--- config.mk ---
export PLATFORM = ihp-sg13g2
export DESIGN_NAME = axi_req_fifo
export DESIGN_NICKNAME = d
export VERILOG_FILES = /design/src/rtl/axi_pkg.sv /design/src/rtl/axi_req_fifo_ctrl.sv /design/src/rtl/axi_req_fifo.sv
export SDC_FILE = /design/constraint.sdc
export NUM_CORES = 1
export LEC_CHECK = 0
export ABC_AREA = 0
export BUFFER_PORTS_ARGS = -buffer_cell sg13g2_buf_2
export CORE_UTILIZATION = 40
export DETAILED_ROUTE_END_ITERATION = 8
export GPL_TIMING_DRIVEN = 0
export HOLD_SLACK_MARGIN = 0.03
export PLACE_DENSITY = 0.6
export SYNTH_ARGS = -nofsm -noshare
export SYNTH_HDL_FRONTEND = slang
export SYNTH_SLANG_ARGS = --single-unit
--- constraint.sdc ---
create_clock -name clk -period 2.56 [get_ports clk]
set_clock_uncertainty 0.05 [all_clocks]
set_input_delay 0.768 -clock clk [delete_from_list [all_inputs] [get_ports clk]]
set_output_delay 0.768 -clock clk [all_outputs]
set_load 0.005 [all_outputs]
--- src/rtl/axi_pkg.sv ---
// rtl/axi_pkg.sv - shared AXI field widths and entry packing offsets
package axi_pkg;

    localparam int ADDR_W  = 32;
    localparam int LEN_W   = 4;
    localparam int SIZE_W  = 2;
    localparam int BURST_W = 2;
    localparam int LOCK_W  = 2;
    localparam int CACHE_W = 4;
    localparam int PROT_W  = 3;

    // Entry layout, LSB first: prot, cache, lock, burst, size, len, addr, id.
    localparam int PROT_LSB   = 0;
    localparam int CACHE_LSB  = PROT_LSB + PROT_W;
    localparam int LOCK_LSB   = CACHE_LSB + CACHE_W;
    localparam int BURST_LSB  = LOCK_LSB + LOCK_W;
    localparam int SIZE_LSB   = BURST_LSB + BURST_W;
    localparam int LEN_LSB    = SIZE_LSB + SIZE_W;
    localparam int ADDR_LSB   = LEN_LSB + LEN_W;
    localparam int ID_LSB     = ADDR_LSB + ADDR_W;
    localparam int REQ_BASE_W = ID_LSB;

    typedef enum logic [1:0] {
        BURST_FIXED = 2'b00,
        BURST_INCR  = 2'b01,
        BURST_WRAP  = 2'b10
    } burst_e;

    function automatic bit is_pow2(input int v);
        return (v > 0) && ((v & (v - 1)) == 0);
    endfunction

endpackage

--- src/rtl/axi_req_fifo_ctrl.sv ---
// rtl/axi_req_fifo_ctrl.sv - pointers, occupancy count, status and sticky error flags
module axi_req_fifo_ctrl
    import axi_pkg::*;
#(
    parameter int DEPTH    = 4,
    parameter int AF_LEVEL = DEPTH - 1,
    parameter int AE_LEVEL = 1,
    localparam int AW      = $clog2(DEPTH),
    localparam int CW      = AW + 1
) (
    input  logic          clk,
    input  logic          rst,
    input  logic          write_en,
    input  logic          read_en,
    input  logic          clr_err,
    output logic          wr_ok,
    output logic          rd_ok,
    output logic [AW-1:0] wr_ptr,
    output logic [AW-1:0] rd_ptr,
    output logic [CW-1:0] count,
    output logic          empty,
    output logic          full,
    output logic          almost_full,
    output logic          almost_empty,
    output logic          overflow,
    output logic          underflow
);

    if (!is_pow2(DEPTH) || DEPTH < 2) begin : g_bad_depth
        $error("axi_req_fifo: DEPTH must be a power of two and at least 2");
    end
    if (AF_LEVEL > DEPTH || AE_LEVEL > DEPTH) begin : g_bad_level
        $error("axi_req_fifo: AF_LEVEL and AE_LEVEL must not exceed DEPTH");
    end

    localparam logic [CW-1:0] DEPTH_C = CW'(DEPTH);
    localparam logic [CW-1:0] AF_C    = CW'(AF_LEVEL);
    localparam logic [CW-1:0] AE_C    = CW'(AE_LEVEL);

    assign empty        = (count == '0);
    assign full         = (count == DEPTH_C);
    assign almost_full  = (count >= AF_C);
    assign almost_empty = (count <= AE_C);

    // A read on a full FIFO frees the slot the write lands in this same edge.
    assign rd_ok = read_en && !empty;
    assign wr_ok = write_en && (!full || read_en);

    always_ff @(posedge clk or negedge rst) begin
        if (!rst) begin
            wr_ptr    <= '0;
            rd_ptr    <= '0;
            count     <= '0;
            overflow  <= 1'b0;
            underflow <= 1'b0;
        end else begin
            if (wr_ok) wr_ptr <= wr_ptr + AW'(1);
            if (rd_ok) rd_ptr <= rd_ptr + AW'(1);

            if (wr_ok && !rd_ok)
                count <= count + CW'(1);
            else if (rd_ok && !wr_ok)
                count <= count - CW'(1);

            // A fresh error outranks a clear in the same cycle.
            if (write_en && !wr_ok)
                overflow <= 1'b1;
            else if (clr_err)
                overflow <= 1'b0;

            if (read_en && !rd_ok)
                underflow <= 1'b1;
            else if (clr_err)
                underflow <= 1'b0;
        end
    end

endmodule

--- src/rtl/axi_req_fifo.sv ---
// rtl/axi_req_fifo.sv - AXI request FIFO top; AXI_REQ_FIFO_REG_OUT_EN selects a registered head output
module axi_req_fifo
    import axi_pkg::*;
#(
    parameter int TAG_BITS = 2,
    parameter int DEPTH    = 4,
    parameter int AF_LEVEL = DEPTH - 1,
    parameter int AE_LEVEL = 1,
    localparam int DW      = REQ_BASE_W + TAG_BITS,
    localparam int AW      = $clog2(DEPTH),
    localparam int CW      = AW + 1
) (
    input  logic          clk,
    input  logic          rst,
    input  logic          write_en,
    input  logic          read_en,
    input  logic [DW-1:0] entry_in,
    output logic [DW-1:0] entry_out,
    output logic          empty,
    output logic          full,
    output logic          almost_full,
    output logic          almost_empty,
    output logic [CW-1:0] count,
    input  logic          clr_err,
    output logic          overflow,
    output logic          underflow
);

    logic          wr_ok;
    logic          rd_ok;
    logic [AW-1:0] wr_ptr;
    logic [AW-1:0] rd_ptr;
    logic [DW-1:0] mem [DEPTH];

    axi_req_fifo_ctrl #(
        .DEPTH    (DEPTH),
        .AF_LEVEL (AF_LEVEL),
        .AE_LEVEL (AE_LEVEL)
    ) u_ctrl (
        .clk          (clk),
        .rst          (rst),
        .write_en     (write_en),
        .read_en      (read_en),
        .clr_err      (clr_err),
        .wr_ok        (wr_ok),
        .rd_ok        (rd_ok),
        .wr_ptr       (wr_ptr),
        .rd_ptr       (rd_ptr),
        .count        (count),
        .empty        (empty),
        .full         (full),
        .almost_full  (almost_full),
        .almost_empty (almost_empty),
        .overflow     (overflow),
        .underflow    (underflow)
    );

    // Storage is deliberately left unreset; count gates everything visible.
    always_ff @(posedge clk) begin
        if (wr_ok) mem[wr_ptr] <= entry_in;
    end

`ifdef AXI_REQ_FIFO_REG_OUT_EN
    logic [DW-1:0] head;
    logic [AW-1:0] rd_next;

    assign rd_next = rd_ptr + AW'(1);

    // Preload the entry that becomes the head after this edge.
    always_ff @(posedge clk or negedge rst) begin
        if (!rst) begin
            head <= '0;
        end else if (rd_ok) begin
            if (count > CW'(1))
                head <= mem[rd_next];
            else if (wr_ok)
                head <= entry_in;
        end else if (wr_ok && empty) begin
            head <= entry_in;
        end
    end

    assign entry_out = head;
`else
    assign entry_out = empty ? '0 : mem[rd_ptr];
`endif

endmodule

# == Yosys cells after proc, flatten, opt, wreduce, memory -nomap -nowiden ==
# Memory sizes are Yosys's and may differ from the RTL's.
# Cells that the tools add are included.
# word_totals
reg_bits,9
mem_bits_rw,204
in_bits,56
output_inout_bits,60
wordCells,36
n_memories,1
# classes
n_addsub,4
order_cmp,2
eq_ne,1
muxes,8
reduce_logical,15
# mem_list
memory,words,word_bits,rd,rd_clocked_by_memory_dff,wr,line,rtl
mem,4,51,1,0,1,axi_req_fifo.sv:33,logic [DW-1:0] mem [DEPTH];
# op_table
operator,n
$mux 51,1
$logic_and 1x1->1,6
$mux 3,2
$reduce_bool 2->1,3
$mux 1,5
$add 2x1->2 const B,2
$logic_not 1->1,4
$add 3x1->3 const B,1
$eq 3x3->1 const B,1
$ge 3x2->1 const B,1
$le 3x1->1 const B,1
$logic_not 3->1,1
$sub 3x1->3 const B,1
$logic_or 1x1->1,1

# == Longest topological paths before layout ==
# Gate-level depths: netlist (run 1).
# logic_depth
word_depth,8
mapped_depth,7
mapped_depth_nobuf,4

# == Hierarchy ==
# From an unflattened synthesis (run 1), not the netlist that was laid out.
# hier_totals
cells_unflattened,616
area_unflattened_um2,18399.7
# modules_own_cells
module,instances,cells_per_inst,area_each_um2,seq_area_each_um2
axi_req_fifo,1,559,17465.4,9993.7
axi_req_fifo_ctrl,1,57,934.3,440.9

# == Least setup slack after synthesis (run 1) ==
# Ideal clock, no wire load.
# synth_timing
kind,in2reg
start,input port write_en
end,memory mem[1][0] in the netlist's numbering
setup_ns,0.122
arrival_time_ns,1.455
t_required_ns,2.388
setup_slack_ns,0.933
path_stages,7
n_path_buf,3
path_cell_list,buf_4 nand2_2 a21oi_2 nor2b_2 buf_16 buf_16 mux2_1
# synth_between
elab_chain_cells,3
# synth_lines
element,line,rtl
start: declaration,axi_req_fifo.sv:15,"input logic write_en,"
$logic_and 1x1->1,axi_req_fifo_ctrl.sv:47,assign wr_ok = write_en && (!full || read_en);
$mux 1,axi_req_fifo.sv:60,if (wr_ok) mem[wr_ptr] <= entry_in;
$mux 1 (not written as such),axi_req_fifo.sv:60,
end: declaration,axi_req_fifo.sv:33,
# Every way passes these cells.

# == Worst setup path after layout (run 1) ==
# layout_timing
start,register u_ctrl.rd_ptr[0]
end,output port entry_out[44]
# layout_between
elab_chain_cells,2
# layout_lines
element,line,rtl
start: declaration,axi_req_fifo_ctrl.sv:19,"output logic [AW-1:0] rd_ptr,"
start signal: assignment,axi_req_fifo_ctrl.sv:58,if (rd_ok) rd_ptr <= rd_ptr + AW'(1);
$mem_v2 4x51,-,
$mux 51,axi_req_fifo.sv:85,assign entry_out = empty ? '0 : mem[rd_ptr];
end: declaration,axi_req_fifo.sv:18,"output logic [DW-1:0] entry_out,"
# Every way passes these cells.

==> impl_metrics.py, run 1 <==
metrics = {
    "status": {
        "status": "completed",
    },
    "critical_path": {
        "crit_path_top_delay_cell": "buf_1",
        "r2r_start": "u_ctrl.count[2]",
        "critical-path-top-delay-family": "buffers and inverters",
        "cp_num_buf_inv": 4,
        "crit_type": "reg -> out",
        "endpoint_kind": "output pin",
        "worst_setup_path_start_kind": "register",
        "crit_required_ns": 1.74,
        "reg2regPathDepth": 8,
        "cp_slowest_stage_delay_ns": 0.34,
        "arrival_ns": 1.59,
        "rrSetupSlack_ns": 1.04,
        "crit-reg2reg-capture": "mem[1][26]",
        "crit_top_cell": "buf_4",
        "crit_chain": "buf_4 > buf_4 > buf_1 > mux4_1 > nor2b_1 > buf_2",
        "critical_path.max_fanout": 8,
    },
    "cts": {
        "htreeDepth": 2,
        "cts_sinks": 213,
        "clk_path_buf_depth": 3,
        "clk_latency_ns": 0.30,
        "cts_buffers": 32,
        "cts_setup_buffers": 0,
        "tritoncts": "done",
        "clk_pin_slew_ns": 0.03,
        "holdBufCountCts": 0,
        "cts_resized": 2,
        "cts.root.buffer_cell": "buf_8",
    },
    "min_path": {
        "hold_end": "u_ctrl.overflow",
        "min_delay_path_depth": 2,
        "hp-start": "u_ctrl.overflow",
        "hold_path.class": "reg -> reg",
    },
    "sta": {
        "finalSetupViolCount": 0,
        "slew_headroom": 0.8351,
        "period_share": 0.9398,
        "worst_slew_pin_slew_ns": 0.4135,
        "final.setup.tns_ns": 0,
        "final-hold-violation-count": 0,
        "maxSlewViolCount": 0,
        "hold_slack_ns": 0.2382,
        "drv_fanout": 0,
        "rsz0062_at_grt": "false",
        "max_freq_mhz": 415.6,
        "layout_min_cycle_time_ns": 2.406,
    },
    "final_layout": {
        "layout-drive-gt1-share": 0.1994,
        "finish.utilization": 0.4977,
        "final_cell_mix": "213 x dfrbpq_1, 204 x mux2_1, 204 x tiehi",
        "final_cells": 1003,
        "areaGrowthSynthToFinish_pct": 23.06,
        "fin_nets": 1059,
        "fillers": 2410,
        "layout_commonest_cell": "dfrbpq_1",
        "final_area_um2": 22450,
        "n_antenna_cell": 0,
    },
    "place": {
        "io_buffers": 114,
        "dp.cells": 969,
        "placed_area_um2": 21030,
        "dp_hpwl_mm": 22.74,
        "gp_congestion": 0.4894,
    },
    "global_routing": {
        "grt_max_degree": 9,
        "grt_pass1_wl_mm": 47.06,
        "overflow": 0,
        "grt_pass1_vias": 6412,
        "antenna_found_initial": 0,
        "grt_use_total": 0.06680,
    },
    "logic_synthesis": {
        "ys_types": 29,
        "synth-seq-cells": 213,
        "netlist_area_um2": 18250,
        "avgSynthCellArea_um2": 29.72,
        "syn_inst": 614,
        "ys_seq_area_frac": 0.5719,
        "ys_warn_count": 1,
    },
    "power": {
        "p_sw_frac": 0.2142,
        "clockPowerShare": 0.180,
        "ir_drop_uv": 10380,
        "internal-power_mw": 11.86,
        "p_sw_mw": 3.234,
        "seqPwrFrac": 0.487,
        "pwr-share-comb": 0.334,
        "leakage_nw": 1601,
        "p_per_area_nw_per_um2": 672.3,
    },
    "routing": {
        "wl_per_cell_um": 30.78,
        "routed-via-count": 5474,
        "first_pass_iters": 4,
        "vias_per_cell": 5.458,
        "drc": 0,
        "routed_wl_mm": 30.87,
        "ant_nets": 0,
        "drtIter0Drc": 126,
    },
    "job": {
        "maxCapViolCount": 0,
    },
    "die": {
        "tap-cell-count": 0,
        "ios": 116,
        "die_h_um": 248.6,
        "die-width_um": 248.6,
        "core_area_um2": 45110,
        "die_area_um2": 61790,
        "rows": 56,
        "start_util": 0.4044,
    },
}
cell families after synthesis:
logic type / Yosys count / share of synthesized area
DFF: 213 / 0.5719
AOI/OAI and AO/OA: 10 / 0.005764
other: 1 / 0.0003978
muxes: 255 / 0.3094
buffers and inverters: 53 / 0.07031
xor gates and xnor gates: 4 / 0.003182
and+or+nand+nor: 78 / 0.03908
metal layers:
layer,wire (um),vias up,GRT usage
Metal1,-,3035,-
Metal2,16340,2437,0.1558
Metal3,14520,2,0.1150
Metal4,5,0,0
Metal5,0,-,0
power groups by stage:
stage | combinational (mW) | clock (mW) | sequential [mW]
2_1_floorplan | 3.68 | 0 | 7.20
3_3_place_gp | 4.97 | 0 | 7.38
3_5_place_dp | 5.12 | 0 | 7.40
4_1_cts | 5.16 | 2.75 | 7.36
5_1_grt | 5.49 | 2.88 | 7.49
6_report | 5.04 | 2.71 | 7.35
registers in the layout, summed over array words and instances (netlist names):
register          flops
u_ctrl.count          3
mem                 204
u_ctrl.wr_ptr         2
u_ctrl.rd_ptr         2
u_ctrl.overflow       1
u_ctrl.underflow      1
cells in the mapped netlist:
library cell,n,area share
xnor2_1,2,0.0016
nand2_1,6,0.0024
xor2_1,2,0.0016
nor2b_1,52,0.026
buf_1,9,0.0036
o21ai_1,4,0.0020
a22oi_1,2,0.0012
or4_1,1,0.00080
a221oi_1,1,0.00080
nand2b_1,3,0.0015
nor2_1,6,0.0024
and2_2,1,0.00060
buf_8,8,0.010
nor2b_2,2,0.0014
mux4_1,51,0.11
mux2_1,204,0.20
buf_16,19,0.047
buf_2,3,0.0015
a21oi_1,2,0.00099
tiehi,1,0.00040
nor3_1,2,0.00099
inv_1,7,0.0021
nand2_2,2,0.0012
a21oi_2,1,0.00080
dfrbpq_1,213,0.57
nor2_2,1,0.00060
and4_2,1,0.00089
nand3_1,1,0.00050
buf_4,7,0.0056
cell type report:
| cell class | instances | area (um^2) | share of cell area |
|---|---|---|---|
| multi-input cells | 347 | 6521 | 0.2904 |
| inverters | 7 | 38.10 | 0.001697 |
| repair buffers | 152 | 1323 | 0.05891 |
| tie cells | 204 | 1481 | 0.06594 |
| clock buffers | 34 | 1412 | 0.06287 |
| flip-flops and latches | 213 | 10430 | 0.4647 |
| plain buffers | 46 | 1245 | 0.05543 |
per-stage QoR:
stage          power (mW)  setup slack [ns]
2_1_floorplan       10.87            0.9334
3_3_place_gp        12.35            0.5676
3_5_place_dp        12.52            0.2934
4_1_cts             15.28           0.01308
5_1_grt             15.85           0.01559
6_report            15.10            0.1540
how the worst max path moves through the flow:
stage	endpoint	startpoint	slack [ns]	depth (start not counted)
floorplan	mem[1][0]	write_en	0.93	7
global placement	entry_out[36]	u_ctrl.count[2]	0.57	6
detailed placement	entry_out[36]	u_ctrl.count[0]	0.29	8
CTS	entry_out[26]	u_ctrl.rd_ptr[0]	0.01	6
global route	entry_out[27]	u_ctrl.count[0]	0.02	8
finish	entry_out[44]	u_ctrl.rd_ptr[0]	0.15	6
worst register-to-register path, delay by kind of cell, from the launching register on:
| kind | cells | stage delay (ns) |
|---|---|---|
| multiplexers | 1 | 0.23 |
| buffers and inverters | 4 | 0.54 |
| AND/OR/NAND/NOR | 2 | 0.25 |
| flip-flops | 1 | 0.21 |
| AO/OA/AOI/OAI | 1 | 0.10 |
(Power assumes the default switching activity.)
==> run 2: changes to the inputs <==
--- a/config.mk
+++ b/config.mk
@@ -11,6 +11,7 @@
 export DETAILED_ROUTE_END_ITERATION = 8
 export GPL_TIMING_DRIVEN = 0
 export HOLD_SLACK_MARGIN = 0.03
+export MAX_ROUTING_LAYER = Metal4
 export PLACE_DENSITY = 0.6
 export SYNTH_ARGS = -nofsm -noshare
 export SYNTH_HDL_FRONTEND = slang
==> impl_metrics.py, run 2 (synthesis results as in run 1) <==
metrics = {
    "cts": {
        "clk_pin_slew_ns": 0.03,
        "tritoncts": "done",
        "cts_setup_buffers": 0,
        "clk_path_buf_depth": 3,
        "htreeDepth": 2,
        "clk_latency_ns": 0.30,
        "cts_buffers": 32,
        "cts_sinks": 213,
        "cts.root.buffer_cell": "buf_8",
    },
    "critical_path": {
        "startpoint": "u_ctrl.rd_ptr[0]",
        "critical-path-top-delay-family": "buffers and inverters",
        "critical_path.max_fanout": 8,
        "endpoint": "entry_out[44]",
        "r2r_start": "u_ctrl.count[2]",
        "cp.depth": 6,
        "crit_top_cell": "buf_4",
        "reg2regPathDepth": 8,
        "crit-reg2reg-capture": "mem[1][26]",
        "crit_chain": "buf_4 > buf_4 > buf_1 > mux4_1 > nor2b_1 > buf_2",
        "crit_path_top_delay_cell": "buf_1",
        "cp_slowest_stage_delay_ns": 0.33,
        "worst_setup_path_start_kind": "register",
        "crit_required_ns": 1.74,
        "cp_num_buf_inv": 4,
        "endpoint_kind": "output pin",
        "crit_type": "reg -> out",
        "rrSetupSlack_ns": 1.04,
        "arrival_ns": 1.58,
    },
    "sta": {
        "rsz0062_at_grt": "false",
        "finalSetupViolCount": 0,
        "worst_slew_pin_slew_ns": 0.4105,
        "period_share": 0.9367,
        "drv_fanout": 0,
        "layout_min_cycle_time_ns": 2.398,
        "slew_headroom": 0.8363,
        "final-hold-violation-count": 0,
        "max_freq_mhz": 417.0,
        "maxSlewViolCount": 0,
        "final.setup.tns_ns": 0,
    },
    "power": {
        "leakage_nw": 1601,
        "p_per_area_nw_per_um2": 672.0,
        "ir_drop_uv": 10350,
    },
    "final_layout": {
        "fin_nets": 1059,
        "layout_commonest_cell": "dfrbpq_1",
        "finish.utilization": 0.4977,
        "final_cells": 1003,
        "final_cell_mix": "213 x dfrbpq_1, 204 x mux2_1, 204 x tiehi",
        "reg_top3": "mem (204), u_ctrl.count (3)",
        "top_register": "mem",
        "n_antenna_cell": 0,
        "largest_reg_flops": 204,
        "areaGrowthSynthToFinish_pct": 23.06,
        "layout-drive-gt1-share": 0.1994,
    },
    "global_routing": {
        "grt_pass1_vias": 6447,
        "grt_use_total": 0.09251,
        "metal4_usage": 0,
        "antenna_found_initial": 0,
        "metal2_usage": 0.1565,
        "metal3_usage": 0.1149,
        "grt_max_degree": 9,
        "overflow": 0,
        "grt.busiest_layer": "Metal2",
        "grt_pass1_wl_mm": 47.14,
    },
    "min_path": {
        "hp-start": "u_ctrl.overflow",
        "hold_path.class": "reg -> reg",
    },
    "place": {
        "io_buffers": 114,
        "dp.cells": 969,
        "gp_congestion": 0.6058,
        "dp_hpwl_mm": 22.74,
    },
    "die": {
        "die_area_um2": 61790,
        "tap-cell-count": 0,
        "start_util": 0.4044,
        "ios": 116,
        "rows": 56,
        "die_h_um": 248.6,
        "core_area_um2": 45110,
        "die-width_um": 248.6,
    },
    "routing": {
        "vias_per_cell": 5.460,
        "first_pass_iters": 4,
        "drc": 0,
        "routed-via-count": 5476,
        "routed_wl_mm": 30.90,
        "drtIter0Drc": 129,
        "ant_nets": 0,
        "wl_per_cell_um": 30.80,
    },
    "status": {
        "status": "completed",
    },
    "job": {
        "maxCapViolCount": 0,
    },
}
[run 2: final cells by class]
| type | instances | area, um^2 |
|---|---|---|
| Clock buffer | 34 | 1412 |
| Buffer | 46 | 1245 |
| Sequential cell | 213 | 10430 |
| Multi-Input combinational cell | 347 | 6521 |
| Tie cell | 204 | 1481 |
| Fill cell | 2410 | 22660 |
| Inverter | 7 | 38.10 |
| Timing Repair Buffer | 152 | 1323 |
[run 2: power breakdown]
part / internal [mW] / switching [mW] / total (mW)
Combinational: 3.30 / 1.73 / 5.04
Clock: 1.75 / 0.957 / 2.71
Sequential: 6.81 / 0.536 / 7.34
Total: 11.9 / 3.23 / 15.1
[run 2: metal layers]
| metal | up-vias | wire length, um |
|---|---|---|
| Metal5 | - | 0 |
| Metal4 | 0 | 37 |
| Metal3 | 6 | 14580 |
| Metal2 | 2434 | 16280 |
| Metal1 | 3036 | - |
[run 2: metrics by stage]
| stage | hold WS [ns] | area (um^2) | power, mW | setup slack (ns) |
|---|---|---|---|---|
| 2_1_floorplan | 0.2239 | 19720 | 10.87 | 0.9334 |
| 3_3_place_gp | 0.2290 | 20750 | 12.35 | 0.5676 |
| 3_5_place_dp | 0.2357 | 21030 | 12.52 | 0.2934 |
| 4_1_cts | 0.2443 | 22440 | 15.28 | 0.01308 |
| 5_1_grt | 0.2652 | 22450 | 15.85 | 0.01690 |
| 6_report | 0.2409 | 22450 | 15.09 | 0.1620 |
[run 2: worst min-delay path by stage]
stage | slack, ns | to | cells past startpoint
final | 0.24 | u_ctrl.overflow | 2
after global routing | 0.27 | u_ctrl.overflow | 2
after CTS | 0.24 | u_ctrl.overflow | 2
after detailed placement | 0.24 | u_ctrl.overflow | 2
after global placement | 0.23 | u_ctrl.overflow | 2
after floorplan | 0.22 | u_ctrl.overflow | 2
[run 2: worst min-delay path, delay by kind of cell (launching register included)]
family	cells	cell delay, ns
DFF	1	0.18
AOI/OAI and AO/OA	1	0.04
and+or+nand+nor	1	0.04
[run 2: what timing repair did]
action / in CTS / in global routing
hold buffers: 0 / 0
gates cloned: 0 / 0
pin swaps: 0 / 0
resized for setup: 2 / 5
endpoints found under the setup margin: 13 / 21
==> run 3: changes to the inputs <==
--- a/config.mk
+++ b/config.mk
@@ -15,4 +15,5 @@
 export PLACE_DENSITY = 0.6
 export SYNTH_ARGS = -nofsm -noshare
 export SYNTH_HDL_FRONTEND = slang
+export SYNTH_HIERARCHICAL = 1
 export SYNTH_SLANG_ARGS = --single-unit
==> impl_metrics.py, run 3 <==
metrics = {
    "routing": {
        "metal2Wirelength_mm": 16.37,
        "drc": 0,
        "routed_wl_mm": 31.48,
        "dr_wl_metal4_um": 46,
        "ant_nets": 0,
        "wl_per_cell_um": 31.20,
        "routed-via-count": 5558,
        "first_pass_iters": 4,
        "dr_wl_metal3_mm": 15.07,
        "vias_per_cell": 5.508,
        "drtIter0Drc": 152,
    },
    "sta": {
        "period_share": 0.9311,
        "worst_slew_pin_slew_ns": 0.3106,
        "finalSetupViolCount": 0,
        "layout_min_cycle_time_ns": 2.384,
        "rsz0062_at_grt": "false",
        "hold_slack_ns": 0.2257,
        "maxSlewViolCount": 0,
        "max_freq_mhz": 419.5,
        "slew_headroom": 0.8761,
        "drv_fanout": 0,
        "setup_ws_ns": 0.1764,
        "final-hold-violation-count": 0,
        "final.setup.tns_ns": 0,
    },
    "place": {
        "placed_area_um2": 21210,
        "dp_hpwl_mm": 23.48,
        "io_buffers": 115,
        "pre_cts_ws_ns": 0.1250,
        "gp_congestion": 0.6252,
    },
    "power": {
        "leakage_nw": 1599,
        "p_per_area_nw_per_um2": 672.3,
        "power_mw": 15.23,
        "ir_drop_uv": 7579,
    },
    "logic_synthesis": {
        "yosysMostFrequentCell": "dfrbpq_1",
        "syn_inst": 616,
        "synthTopCellsByArea": "dfrbpq_1 57%, mux2_1 20%, mux4_1 11%",
        "ys_types": 29,
        "ys_seq_area_frac": 0.5671,
        "synth-seq-cells": 213,
        "yosysTopAreaCell": "dfrbpq_1",
        "netlist_area_um2": 18400,
        "avgSynthCellArea_um2": 29.87,
        "ys.flop_type": "dfrbpq_1",
        "synth_top_cell_area_share": 0.5671,
        "ys_warn_count": 4,
        "ys_top_cells_by_count": "213 x dfrbpq_1, 203 x mux2_1, 55 x nor2b_1",
    },
    "die": {
        "ios": 116,
        "rows": 56,
        "die_h_um": 249.5,
        "start_util": 0.4060,
        "die_area_um2": 62240,
        "die-width_um": 249.5,
        "core_area_um2": 45320,
        "tap-cell-count": 0,
    },
    "final_layout": {
        "reg_top3": "mem (204), u_ctrl/count (3)",
        "fin_nets": 1065,
        "top_register": "mem",
        "final_cell_mix": "213 x dfrbpq_1, 204 x tiehi, 203 x mux2_1",
        "regArea_um2": 10430,
        "layout_commonest_cell": "dfrbpq_1",
        "multi_input_area_um2": 6561,
        "n_antenna_cell": 0,
        "fillers": 2431,
        "final_area_um2": 22650,
        "largest_reg_flops": 204,
        "layout-drive-gt1-share": 0.2042,
        "areaGrowthSynthToFinish_pct": 23.10,
    },
    "critical_path": {
        "critical_path.max_fanout": 8,
        "crit_type": "reg -> out",
        "reg2regPathDepth": 10,
        "crit_required_ns": 1.74,
        "arrival_ns": 1.57,
        "worst_setup_path_start_kind": "register",
        "endpoint_kind": "output pin",
    },
    "cts": {
        "cts.root.buffer_cell": "buf_8",
        "holdBufCountCts": 0,
        "htreeDepth": 2,
        "clk_pin_slew_ns": 0.03,
        "clk_path_buf_depth": 3,
        "tritoncts": "done",
        "cts_sinks": 213,
        "cts_buffers": 32,
        "clk_latency_ns": 0.30,
    },
    "global_routing": {
        "grt_max_degree": 9,
        "overflow": 0,
        "antenna_found_initial": 0,
        "grt_use_total": 0.09300,
        "grt_pass1_wl_mm": 47.44,
        "grt_pass1_vias": 6396,
    },
    "min_path": {
        "hold_path.class": "reg -> reg",
        "min_delay_path_depth": 1,
    },
    "status": {
        "status": "completed",
    },
    "job": {
        "maxCapViolCount": 0,
    },
}
run 3: kinds of logic (layout without fill, tap and decap cells):
kind of cell           count (synthesis)  in the layout  synth area share
multiplexers                         255            255            0.3069
flip-flops                           213            213            0.5671
AND/OR/NAND/NOR                       77             77           0.03885
buffers and inverters                 53            243           0.07593
AO/OA/AOI/OAI                         13             13          0.007685
XOR/XNOR                               4              4          0.003156
other                                  1            204         0.0003944
run 3: critical path, cell delays in order (launching register included):
cell and delay, ns:
dfrbpq_1 0.21, buf_16 0.09, buf_1 0.13, nor3_2 0.15, buf_4 0.18, buf_1 0.14
buf_2 0.17, nor2b_1 0.09, buf_2 0.09
run 3: repair_timing:
action | 4_1_cts | 5_1_grt
resized for setup | 8 | 4
setup endpoints to repair | 40 | 25
setup buffers | 0 | 1
cloned | 0 | 0
pin swaps | 0 | 1
run 3: final cells by class:
class	instances	share of cell area
inverter	9	0.002643
tie	204	0.06536
timing repair buffer	156	0.06000
sequential	213	0.4607
multi-input combinational	349	0.2897
clock buffer	34	0.06232
buffer	44	0.05936
run 3: layer usage:
metal | vias to the layer above | GRT usage | share of wire
Metal1 | 3058 | - | -
Metal2 | 2482 | 0.1534 | 0.52
Metal3 | 18 | 0.1187 | 0.48
Metal4 | 0 | 0 | 0.0015
Metal5 | - | - | 0
run 3: stage by stage:
step,instances,utilization
floorplan,819,-
CTS,1008,0.4995
global route,1009,0.4998
finish,1009,0.4998
global placement,934,0.4616
detailed placement,974,0.4680
run 3: final timing paths:
kind                       slack (ns)             start                to
setup reg to reg                 0.65   u_ctrl/count[1]        mem[3][21]
hold / removal                   0.23  u_ctrl/rd_ptr[1]  u_ctrl/rd_ptr[1]
min in group asynchronous        0.59               rst  u_ctrl/wr_ptr[1]
hold reg to reg                  0.23  u_ctrl/rd_ptr[1]  u_ctrl/rd_ptr[1]
max in group asynchronous        1.56               rst  u_ctrl/wr_ptr[0]
setup / recovery                 0.18   u_ctrl/count[1]     entry_out[36]
run 3: report_power, final:
group	internal (mW)	total (mW)	switching (mW)
Clock	1.75	2.70	0.950
Combinational	3.42	5.17	1.75
Sequential	6.80	7.35	0.549
Total	12.0	15.2	3.25
